$ cat src/rtl/obstacle_pkg.sv
// Shared types and constants for the obstacle alert controller.
package obstacle_pkg;

    typedef enum logic [1:0] {
        OBS_IDLE   = 2'd0,
        OBS_ACTIVE = 2'd1,
        OBS_HOLD   = 2'd2
    } obs_state_t;

    localparam logic [1:0] BUZZ_OFF  = 2'b00;
    localparam logic [1:0] BUZZ_ALL  = 2'b01;
    localparam logic [1:0] BUZZ_NEAR = 2'b10;

    // Bits needed for a counter spanning 0..range-1, never less than one.
    function automatic int unsigned ctr_width(input int unsigned range);
        return (range <= 1) ? 1 : 32'($clog2(range));
    endfunction

endpackage

$ cat src/rtl/obstacle_channel.sv
// One sensor channel: input sampling register, debounce filter and
// hold-after-clear state machine.
module obstacle_channel
    import obstacle_pkg::*;
#(
    parameter int unsigned DEBOUNCE = 4,
    parameter int unsigned HOLD     = 8
) (
    input  logic clk,
    input  logic reset,
    input  logic sensor,
    output logic near,
    output logic close
);

    localparam int unsigned CNT_W  = ctr_width(DEBOUNCE);
    localparam int unsigned HCNT_W = ctr_width(HOLD);
    localparam logic [CNT_W-1:0]  CNT_LAST  = CNT_W'(DEBOUNCE - 1);
    localparam logic [HCNT_W-1:0] HCNT_LOAD = HCNT_W'(HOLD - 1);

    logic              sensor_q;
    logic              near_q, near_d;
    logic [CNT_W-1:0]  cnt_q, cnt_d;
    logic [HCNT_W-1:0] hcnt_q, hcnt_d;
    obs_state_t        state_q, state_d;

    // Accept a new level only after it persists for DEBOUNCE sampled cycles.
    always_comb begin
        near_d = near_q;
        cnt_d  = '0;
        if (sensor_q != near_q) begin
            if (cnt_q == CNT_LAST) begin
                near_d = sensor_q;
            end else begin
                cnt_d = cnt_q + CNT_W'(1);
            end
        end
    end

    always_ff @(posedge clk) begin
        if (reset) begin
            sensor_q <= 1'b0;
            near_q   <= 1'b0;
            cnt_q    <= '0;
            state_q  <= OBS_IDLE;
            hcnt_q   <= '0;
        end else begin
            sensor_q <= sensor;
            near_q   <= near_d;
            cnt_q    <= cnt_d;
            state_q  <= state_d;
            hcnt_q   <= hcnt_d;
        end
    end

    // Re-detection in HOLD wins over hold expiry.
    always_comb begin
        state_d = state_q;
        hcnt_d  = hcnt_q;
        unique case (state_q)
            OBS_IDLE: begin
                if (near_q) state_d = OBS_ACTIVE;
            end
            OBS_ACTIVE: begin
                if (!near_q) begin
                    state_d = OBS_HOLD;
                    hcnt_d  = HCNT_LOAD;
                end
            end
            OBS_HOLD: begin
                if (near_q) begin
                    state_d = OBS_ACTIVE;
                end else if (hcnt_q == '0) begin
                    state_d = OBS_IDLE;
                end else begin
                    hcnt_d = hcnt_q - HCNT_W'(1);
                end
            end
            default: state_d = OBS_IDLE;
        endcase
    end

    always_comb begin
        close = (state_q != OBS_IDLE);
        near  = near_q;
    end

endmodule

$ cat src/rtl/obstacle_alert.sv
// Multi-channel obstacle alert: per-channel filtering/hold, mirrored buzzer
// mapping and all-close code. OBSTACLE_ALERT_BEEP_EN makes code 10 blink.
module obstacle_alert
    import obstacle_pkg::*;
#(
    parameter int unsigned NUM_CH    = 2,
    parameter int unsigned DEBOUNCE  = 4,
    parameter int unsigned HOLD      = 8,
    parameter int unsigned BEEP_HALF = 16
) (
    input  logic                  clk,
    input  logic                  reset,
    input  logic                  enable,
    input  logic [NUM_CH-1:0]     sensor,
    output logic [NUM_CH-1:0]     near,
    output logic [2*NUM_CH-1:0]   buzz,
    output logic                  any_near
);

    logic [NUM_CH-1:0]   close;
    logic [2*NUM_CH-1:0] mirror_code;
    logic [2*NUM_CH-1:0] buzz_d, buzz_q;
    logic                beep_on;

    if (NUM_CH < 2 || DEBOUNCE < 1 || HOLD < 1 || BEEP_HALF < 1) begin : g_param_check
        $error("obstacle_alert: illegal parameter value");
    end

    for (genvar i = 0; i < NUM_CH; i++) begin : g_ch
        obstacle_channel #(
            .DEBOUNCE (DEBOUNCE),
            .HOLD     (HOLD)
        ) u_ch (
            .clk    (clk),
            .reset  (reset),
            .sensor (sensor[i]),
            .near   (near[i]),
            .close  (close[i])
        );
    end

`ifdef OBSTACLE_ALERT_BEEP_EN
    localparam int unsigned BEEP_W = ctr_width(BEEP_HALF);
    localparam logic [BEEP_W-1:0] BEEP_LAST = BEEP_W'(BEEP_HALF - 1);

    logic [BEEP_W-1:0] beep_cnt_q, beep_cnt_d;
    logic              phase_q, phase_d;

    always_comb begin
        beep_cnt_d = beep_cnt_q + BEEP_W'(1);
        phase_d    = phase_q;
        if (beep_cnt_q == BEEP_LAST) begin
            beep_cnt_d = '0;
            phase_d    = ~phase_q;
        end
    end

    always_ff @(posedge clk) begin
        if (reset) begin
            beep_cnt_q <= '0;
            phase_q    <= 1'b1;
        end else begin
            beep_cnt_q <= beep_cnt_d;
            phase_q    <= phase_d;
        end
    end

    assign beep_on = phase_q;
`else
    assign beep_on = 1'b1;
`endif

    // A close channel lights the buzzer on the opposite side.
    for (genvar j = 0; j < NUM_CH; j++) begin : g_map
        assign mirror_code[2*j +: 2] = (close[NUM_CH-1-j] && beep_on) ? BUZZ_NEAR : BUZZ_OFF;
    end

    always_comb begin
        buzz_d = '0;
        if (enable) begin
            buzz_d = (&close) ? {NUM_CH{BUZZ_ALL}} : mirror_code;
        end
    end

    always_ff @(posedge clk) begin
        if (reset) begin
            buzz_q <= '0;
        end else begin
            buzz_q <= buzz_d;
        end
    end

    assign buzz     = buzz_q;
    assign any_near = |close;

endmodule

$ cat config.mk
export PLATFORM = ihp-sg13g2
export DESIGN_NAME = obstacle_alert
export DESIGN_NICKNAME = d
export VERILOG_FILES = /design/src/rtl/obstacle_pkg.sv /design/src/rtl/obstacle_channel.sv /design/src/rtl/obstacle_alert.sv
export SDC_FILE = /design/constraint.sdc
export NUM_CORES = 1
export LEC_CHECK = 0
export BUFFER_PORTS_ARGS = -buffer_cell sg13g2_buf_2
export CAP_MARGIN = 20
export CORE_AREA = 20 20 83 86
export CTS_CLUSTER_DIAMETER = 40
export DETAILED_ROUTE_END_ITERATION = 10
export DIE_AREA = 0 0 103 106
export GPL_TIMING_DRIVEN = 0
export PLACE_DENSITY_LB_ADDON = 0.3
export SLEW_MARGIN = 20
export SYNTH_ARGS = -nofsm -noshare
export SYNTH_HDL_FRONTEND = slang
export SYNTH_SLANG_ARGS = --single-unit
$ cat constraint.sdc
create_clock -name clk -period 2.3 [get_ports clk]
set_input_delay 0.69 -clock clk [delete_from_list [all_inputs] [get_ports clk]]
set_output_delay 0.69 -clock clk [all_outputs]
set_load 0.005 [all_outputs]
==> results.rst, run 1 <==
.. list-table::
   :header-rows: 1

   * - Metric
     - Value
   * - H-tree levels
     - 2
   * - Startpoint kind of the worst setup timing path
     - flip-flop
   * - Total via count after detailed routing
     - 729
   * - Overflow after GRT
     - 0
   * - Fin Setup TNS
     - 0 ps
   * - Crit path DAT
     - 710 ps
   * - Antenna violations before repair
     - 0
   * - Clock latency on the worst-skew pair
     - 200 ps
   * - Number of buffers and inverters on the critical path
     - 1
   * - Cell chosen for the clock root
     - buf_2
   * - Worst setup path class
     - reg2out
   * - Register-to-register setup slack
     - 1450 ps
   * - Detail Route Antenna Nets
     - 0
   * - Start point of the critical path
     - g_ch[1].u_ch.state_q[0]
   * - Share of power burned in registers
     - 0.777
   * - Total iterations of the first detailed-routing run
     - 4
   * - Pin count of the biggest net entering global routing
     - 9
   * - Power density normalized to cell area
     - 309 mW/mm^2
   * - Largest buffer count on any clock path
     - 2
   * - Kind of capture point of the worst setup path
     - output pin
   * - Top-level I/O count
     - 12
   * - Routability Congestion
     - 0.500
   * - Antenna diode instance count
     - 0
   * - IR Drop Worst-Case VDD
     - 0.00187 V
   * - # DRC
     - 0
   * - Number of placed cells counting well taps
     - 132
   * - Leakage power
     - 111 nW
   * - Clock-pin slew reported for the worst setup and hold paths after clock tree synthesis
     - 70 ps
   * - Buffers inserted during post-CTS setup optimization
     - 0
   * - Floorplan die height
     - 106 um
   * - Terminus of the critical flop-to-flop path
     - g_ch[0].u_ch.hcnt_q[1]
   * - Fraction of layout instances using a drive strength above 1
     - 0.136
   * - Cells along the critical path
     - nor2_1 > nand2_1 > buf_2
   * - Netlist area before placement
     - 0.00175 mm^2
   * - Starting Density
     - 0.465
   * - Number of distinct standard cells referenced by the synthesized netlist
     - 21
   * - Inserted tap cell count
     - 0
   * - Number of maximum-capacitance violations
     - 0
   * - Syn-to-layout area delta
     - 17.8%
   * - Hold Vio Cnt, Final
     - 0
   * - Wire length of the first global-routing pass
     - 4.31 mm
   * - Post-CTS Hold Fix Bufs
     - 0
   * - Net switching power
     - 90.8 uW
   * - Portion of the clock cycle consumed by the worst path in the final layout
     - 0.610
   * - Top cell types by occurrence after synthesis
     - 21 x dfrbpq_1, 12 x nor2_1, 10 x nor3_1
   * - CP required
     - 1610 ps
   * - Routed length on Metal4
     - 23 um
   * - Routed via count divided by cell count
     - 5.21
   * - Filler-free cell count of the finished design
     - 140
   * - DRC violation total after the first TritonRoute iteration
     - 31
   * - Outcome
     - finished clean
   * - CTS sink count
     - 21
   * - F_max
     - 712 MHz
   * - Final net count
     - 144
   * - Overall fraction of global-route tracks in use
     - 0.0375
   * - Largest fanout on the critical path
     - 7
   * - Worst slew margin relative to its limit
     - 0.934
   * - Most repeated cell in the gate-level netlist after synthesis
     - dfrbpq_1
   * - Share of total power in combinational logic
     - 0.024
   * - TritonCTS buffer count
     - 5
   * - Fill cell total of the finished layout
     - 224
   * - Placeable core region
     - 0.00377 mm^2
   * - Synth Instances
     - 100
   * - Metal3 Wirelength
     - 1.19 mm
   * - Die extent in x
     - 103 um
   * - Path depth of the worst reg2reg path
     - 4
   * - Multi-input logic area
     - 659 um^2
   * - Worst path top cell family by delay
     - flip-flops
   * - Warning count from the yosys run
     - 1
   * - RSZ-0062 raised after global routing
     - no
   * - Internal power
     - 547 uW
   * - Number of max-fanout violations in the final report
     - 0
   * - Placement row count
     - 16
   * - Main flop type after synthesis
     - dfrbpq_1
   * - Metal2 WL
     - 1.40 mm
   * - Net switching fraction of the power
     - 0.142
   * - Sequential element share of the synthesized area
     - 0.586
   * - Part of the power in the clock network
     - 0.199
   * - Die area
     - 0.0109 mm^2
   * - Post-DP HPWL
     - 1.92 mm
   * - Clock Skews
     - 7.22 ps
   * - # port buffers
     - 10
   * - Source of the worst register-to-register timing path
     - g_ch[0].u_ch.state_q[0]
   * - Cell taking the most area after synthesis
     - dfrbpq_1
   * - Share of Yosys cell area claimed by the top area cell type
     - 0.586
   * - Endpoints failing setup
     - 0
   * - Post_cts resized
     - 0
   * - Max-slew violation count
     - 0
   * - WL per Instance
     - 18.7 um
   * - Top area cells in the synthesized netlist
     - dfrbpq_1 59%, nor3_1 5.2%, nor2_1 5.0%
   * - Cell with the largest stage delay on the worst path
     - dfrbpq_1
   * - Minimum clock period
     - 1400 ps
   * - Avg Inst Size Synth
     - 17.5 um^2
   * - Stages on worst setup path
     - 3
   * - Sequential cell area
     - 0.00103 mm^2
   * - Worst Tran Pin Value
     - 165 ps
   * - Longest individual stage delay on the worst path
     - 240 ps
   * - Capture point of the critical path
     - any_near
   * - Worst hold-check path type
     - reg2reg
   * - Clock tree from TritonCTS
     - done
   * - Seq cells post-synth
     - 21
   * - Wire length after detailed routing
     - 2.62 mm
   * - Via count of the first global-routing pass
     - 729
## worst register-to-register path, stage delays in order (launching register included)
cell      delay, ps
dfrbpq_1        240
nand2b_2        140
nor3_2          130
o21ai_1          80
a221oi_1        130
## state kept, by name (all words and copies together), names as in the netlist
signal / flops
buzz: 3
g_ch.u_ch.near: 2
g_ch.u_ch.sensor_q: 2
g_ch.u_ch.state_q: 4
g_ch.u_ch.hcnt_q: 6
g_ch.u_ch.cnt_q: 4
## per-stage QoR
step                      setup slack, ps  hold WS [ps]  power [mW]  utilization  area, um^2
after CTS                             871           320       0.643        0.548        2070
after floorplan                      1120           272       0.515            -        1900
after detailed placement              822           299       0.520        0.531        2000
after global routing                  810           336       0.658        0.548        2070
final                                 896           316       0.638        0.548        2070
after global placement               1020           288       0.518        0.527        1990
## kinds of logic (layout without fill, tap and decap cells)
family | after synthesis | after routing | synth area share
other cells | 1 | 21 | 0.00414
compound gates | 17 | 17 | 0.0993
flops | 21 | 21 | 0.586
buf+inv | 9 | 29 | 0.0341
xor+xnor | 4 | 4 | 0.0331
simple gates | 48 | 48 | 0.243
## worst min-delay path by stage
stage | start | endpoint | slack [ps] | cells past startpoint
finish | g_ch[0].u_ch.cnt_q[0] | g_ch[0].u_ch.cnt_q[0] | 320 | 1
CTS | g_ch[0].u_ch.cnt_q[0] | g_ch[0].u_ch.cnt_q[0] | 320 | 1
floorplan | g_ch[1].u_ch.cnt_q[0] | g_ch[1].u_ch.cnt_q[0] | 270 | 1
global route | g_ch[0].u_ch.cnt_q[0] | g_ch[0].u_ch.cnt_q[0] | 340 | 1
detailed placement | g_ch[0].u_ch.cnt_q[0] | g_ch[0].u_ch.cnt_q[0] | 300 | 1
global placement | g_ch[0].u_ch.cnt_q[0] | g_ch[0].u_ch.cnt_q[0] | 290 | 1
## per-layer routing
metal | track usage | part of all wire
Metal4 | 0 | 0.0088
Metal2 | 0.0961 | 0.54
Metal3 | 0.0592 | 0.45
Metal5 | 0 | 0
## power groups by stage
stage                     logic [mW]  registers (mW)  clock network (mW)
after CTS                     0.0151           0.495               0.133
after global placement        0.0139           0.504                   0
after global routing          0.0177           0.494               0.147
after detailed placement      0.0150           0.505                   0
final                         0.0154           0.495               0.127
after floorplan               0.0106           0.504                   0
## cell type report
cell class / instances / share of cell area
flip-flops and latches: 21 / 0.498
multi-input cells: 69 / 0.319
tie cells: 21 / 0.0737
repair buffers: 12 / 0.0509
clock buffers: 5 / 0.0219
plain buffers: 5 / 0.0184
inverters: 4 / 0.0105
clock inverters: 3 / 0.00790
## layout by cell type, fill, tap and decap left out
master / count
nor3_2: 1
nor2_1: 12
or2_2: 1
buf_2: 16
o21ai_1: 6
nor3_1: 10
nand2b_1: 6
tiehi: 21
nand2b_2: 1
inv_1: 7
a221oi_1: 3
nand3_1: 2
buf_1: 6
nor4_1: 3
dfrbpq_1: 21
a21o_1: 1
xnor2_1: 4
nand2_1: 4
nor2b_1: 5
a21oi_1: 7
or2_1: 3
No activity file was read; power rests on OpenSTA's default activity.
==> inputs of run 2 (changes only) <==
--- a/config.mk
+++ b/config.mk
@@ -5,6 +5,7 @@
 export SDC_FILE = /design/constraint.sdc
 export NUM_CORES = 1
 export LEC_CHECK = 0
+export ABC_AREA = 1
 export BUFFER_PORTS_ARGS = -buffer_cell sg13g2_buf_2
 export CAP_MARGIN = 20
 export CORE_AREA = 20 20 83 86
==> constraint.sdc (replaced) <==
create_clock -name clk -period 1.4 [get_ports clk]
set_input_delay 0.42 -clock clk [delete_from_list [all_inputs] [get_ports clk]]
set_output_delay 0.42 -clock clk [all_outputs]
set_load 0.005 [all_outputs]
==> run 2 against run 1 <==
Net effect: core utilization rose by 0.96 points; largest power group unchanged; register-to-register slack got worse by 840 ps; synthesized area rose by 2.0%; highest routed layer unchanged; first-iteration DRC count rose by 3.2%; cell area rose by 1.8%; critical path type unchanged; worst setup slack got worse by 690 ps.
==> results.rst, run 2 <==
.. list-table::
   :header-rows: 1

   * - Metric
     - Value
   * - Worst setup path class
     - reg2out (unchanged)
   * - Kind of capture point of the worst setup path
     - output pin (unchanged)
   * - Seq cells post-synth
     - 21 (unchanged)
   * - Post_cts resized
     - 0 (unchanged)
   * - Sequential element share of the synthesized area
     - 0.575 (was 0.586)
   * - Startpoint kind of the worst setup timing path
     - flip-flop (unchanged)
   * - Hold Vio Cnt, Final
     - 0 (unchanged)
   * - Largest buffer count on any clock path
     - 2 (unchanged)
   * - Design Area, Final
     - 0.00210 mm^2 (was 0.00207 mm^2)
   * - Start point of the critical path
     - g_ch[0].u_ch.state_q[0] (was g_ch[1].u_ch.state_q[0])
   * - # DRC
     - 0 (unchanged)
   * - Number of max-fanout violations in the final report
     - 0 (unchanged)
   * - Buffers inserted during post-CTS setup optimization
     - 0 (unchanged)
   * - Placed Instance Area
     - 0.00204 mm^2 (was 0.00200 mm^2)
   * - Part of the power in the clock network
     - 0.198 (was 0.199)
   * - WL per Instance
     - 17.5 um (was 18.7 um)
   * - Number of buffers and inverters on the critical path
     - 1 (unchanged)
   * - Outcome
     - finished clean (unchanged)
   * - Source of the worst register-to-register timing path
     - g_ch[1].u_ch.state_q[0] (was g_ch[0].u_ch.state_q[0])
   * - Worst slew margin relative to its limit
     - 0.931 (was 0.934)
   * - Filler-free cell count of the finished design
     - 148 (was 140)
   * - Detail Route Antenna Nets
     - 0 (unchanged)
   * - Max-slew violation count
     - 0 (unchanged)
   * - Avg Inst Size Synth
     - 16.6 um^2 (was 17.5 um^2)
   * - Net switching fraction of the power
     - 0.144 (was 0.142)
   * - Post-CTS Hold Fix Bufs
     - 0 (unchanged)
   * - Leakage power
     - 109 nW (was 111 nW)
   * - Largest fanout on the critical path
     - 4 (was 7)
   * - Netlist area before placement
     - 0.00179 mm^2 (was 0.00175 mm^2)
   * - Via count of the first global-routing pass
     - 750 (was 729)
   * - Crit path DAT
     - 770 ps (was 710 ps)
   * - RSZ-0062 raised after global routing
     - no (unchanged)
   * - Die extent in x
     - 103 um (unchanged)
   * - Cell chosen for the clock root
     - buf_2 (unchanged)
   * - Die area
     - 0.0109 mm^2 (unchanged)
   * - Top library cells by usage in the layout, fill and taps aside
     - 21 x dfrbpq_1, 21 x tiehi, 17 x buf_2 (was 21 x dfrbpq_1, 21 x tiehi, 16 x buf_2)
   * - Internal power
     - 898 uW (was 547 uW)
   * - Number of placed cells counting well taps
     - 140 (was 132)
   * - Power density normalized to cell area
     - 499 mW/mm^2 (was 309 mW/mm^2)
   * - Worst hold-check path type
     - reg2reg (unchanged)
   * - Post-DP HPWL
     - 1.95 mm (was 1.92 mm)
   * - Final net count
     - 152 (was 144)
   * - Placeable core region
     - 0.00377 mm^2 (unchanged)
   * - Cell with the largest stage delay on the worst path
     - dfrbpq_1 (unchanged)
   * - Antenna violations before repair
     - 0 (unchanged)
   * - Share of Yosys cell area claimed by the top area cell type
     - 0.575 (was 0.586)
   * - Number of cells traversed by the worst hold path
     - 1 (unchanged)
   * - Routed via count divided by cell count
     - 5.11 (was 5.21)
   * - Number of maximum-capacitance violations
     - 0 (unchanged)
   * - Clock-pin slew reported for the worst setup and hold paths after clock tree synthesis
     - 60 ps (was 70 ps)
   * - Net switching power
     - 151 uW (was 90.8 uW)
   * - Fill cell total of the finished layout
     - 231 (was 224)
   * - Number of distinct standard cells referenced by the synthesized netlist
     - 22 (was 21)
   * - Max FFs per register
     - 6 (unchanged)
   * - Cell taking the most area after synthesis
     - dfrbpq_1 (unchanged)
   * - Fraction of layout instances using a drive strength above 1
     - 0.236 (was 0.136)
   * - Top area cells in the synthesized netlist
     - dfrbpq_1 58%, nand2_1 4.9%, nand2_2 4.9% (was dfrbpq_1 59%, nor3_1 5.2%, nor2_1 5.0%)
   * - Startpoint of the most critical hold path
     - g_ch[0].u_ch.cnt_q[0] (unchanged)
   * - Total via count after detailed routing
     - 757 (was 729)
   * - Routability Congestion
     - 0.508 (was 0.500)
   * - Starting Density
     - 0.474 (was 0.465)
   * - Clock latency on the worst-skew pair
     - 200 ps (about the same)
   * - Tot Pwr
     - 1.05 mW (was 638 uW)
   * - Syn-to-layout area delta
     - 17.5% (was 17.8%)
   * - Overall fraction of global-route tracks in use
     - 0.0371 (was 0.0375)
   * - IR Drop Worst-Case VDD
     - 0.00272 V (was 0.00187 V)
   * - Total iterations of the first detailed-routing run
     - 4 (unchanged)
   * - Placement row count
     - 16 (unchanged)
   * - Clock Skews
     - 4.12 ps (was 7.22 ps)
   * - Floorplan die height
     - 106 um (unchanged)
   * - Least setup slack across all paths after layout
     - 207 ps (was 896 ps)
   * - Antenna diode instance count
     - 0 (unchanged)
   * - Inserted tap cell count
     - 0 (unchanged)
   * - Stages on worst setup path
     - 3 (unchanged)
   * - Warning count from the yosys run
     - 1 (unchanged)
   * - Synth Instances
     - 108 (was 100)
   * - Pin count of the biggest net entering global routing
     - 9 (unchanged)
   * - Path depth of the worst reg2reg path
     - 8 (was 4)
   * - Fin Hold WS
     - 276 ps (was 316 ps)
   * - Cells along the critical path
     - nor2_1 > nand2_1 > buf_2 (unchanged)
   * - CTS sink count
     - 21 (unchanged)
   * - F_max
     - 838 MHz
   * - Top cell types by occurrence after synthesis
     - 21 x dfrbpq_1, 12 x nand2_1, 11 x inv_1 (was 21 x dfrbpq_1, 12 x nor2_1, 10 x nor3_1)
   * - Largest registers
     - g_ch.u_ch.hcnt_q x6, g_ch.u_ch.cnt_q x4, g_ch.u_ch.state_q x4 (unchanged)
   * - Longest individual stage delay on the worst path
     - 220 ps (was 240 ps)
   * - Wire length of the first global-routing pass
     - 4.30 mm (was 4.31 mm)
   * - Register with the highest flop count
     - g_ch.u_ch.hcnt_q (unchanged)
   * - Most repeated cell in the gate-level netlist after synthesis
     - dfrbpq_1 (unchanged)
   * - Overflow after GRT
     - 0 (unchanged)
   * - Clock tree from TritonCTS
     - done (unchanged)
   * - Worst path top cell family by delay
     - simple AND/OR/NAND/NOR gates (was flip-flops)
   * - Core occupancy in the finished layout
     - 0.557 (was 0.548)
   * - Wire length after detailed routing
     - 2.59 mm (was 2.62 mm)
   * - Post-placement setup slack
     - 236 ps (was 822 ps)
   * - Share of total power in combinational logic
     - 0.026 (was 0.024)
   * - CP required
     - 980 ps (was 1610 ps)
   * - Endpoints failing setup
     - 0 (unchanged)
   * - Worst Tran Pin Value
     - 173 ps (was 165 ps)
   * - Portion of the clock cycle consumed by the worst path in the final layout
     - 0.852
   * - Share of power burned in registers
     - 0.776 (was 0.777)
   * - DRC violation total after the first TritonRoute iteration
     - 32 (was 31)
   * - Fin Setup TNS
     - 0 ps (unchanged)
   * - # port buffers
     - 11 (was 10)
   * - Top-level I/O count
     - 12 (unchanged)
   * - H-tree levels
     - 2 (unchanged)
   * - TritonCTS buffer count
     - 5 (unchanged)
   * - Minimum clock period
     - 1190 ps
   * - Main flop type after synthesis
     - dfrbpq_1 (unchanged)
==> run 2: layout make-up <==
type | count | area (um^2) | area share
timing repair buffer | 12 | 107 | 0.0509
clock buffer | 5 | 45.4 | 0.0216
buffer | 4 | 30.8 | 0.0147
sequential | 21 | 1030 | 0.489
tie | 21 | 152 | 0.0725
inverter | 14 | 85.3 | 0.0406
multi-input combinational | 68 | 637 | 0.303
clock inverter | 3 | 16.3 | 0.00777
==> run 2: worst paths after layout <==
path | endpoint | slack (ps)
hold reg to reg | g_ch[0].u_ch.cnt_q[0] | 280
setup reg to reg | g_ch[1].u_ch.hcnt_q[1] | 610
hold / removal | g_ch[0].u_ch.cnt_q[0] | 280
setup / recovery | any_near | 210
==> run 2: worst reg2reg max path: stages, from the launching register on <==
cell and delay [ps]:
dfrbpq_1 230, inv_4 30, nand2_2 60, inv_2 40, nand2_2 70, nand2_2 50, nand2_2 80, nand2b_2 40
nor2b_2 90
==> run 2: logic make-up (layout without fill, tap and decap cells) <==
logic type,Yosys count,count (layout),share of synthesized area
compound gates,16,16,0.0811
xor+xnor,3,3,0.0243
buf+inv,18,38,0.0649
flops,21,21,0.575
other cells,1,21,0.00406
simple gates,49,49,0.251
==> run 2: power groups by stage <==
stage	clock, mW	combinational (mW)	sequential [mW]
6_report	0.208	0.0275	0.814
3_3_place_gp	0	0.0252	0.829
2_1_floorplan	0	0.0174	0.828
3_5_place_dp	0	0.0268	0.829
4_1_cts	0.218	0.0269	0.813
5_1_grt	0.239	0.0323	0.812
==> run 2: layer usage <==
metal | routed length (um) | share of wire | up-vias | global-route usage
Metal5 | 0 | 0 | - | 0
Metal2 | 1400 | 0.54 | 328 | 0.0984
Metal3 | 1120 | 0.43 | 19 | 0.0563
Metal1 | - | - | 410 | -
Metal4 | 64 | 0.025 | 0 | 0
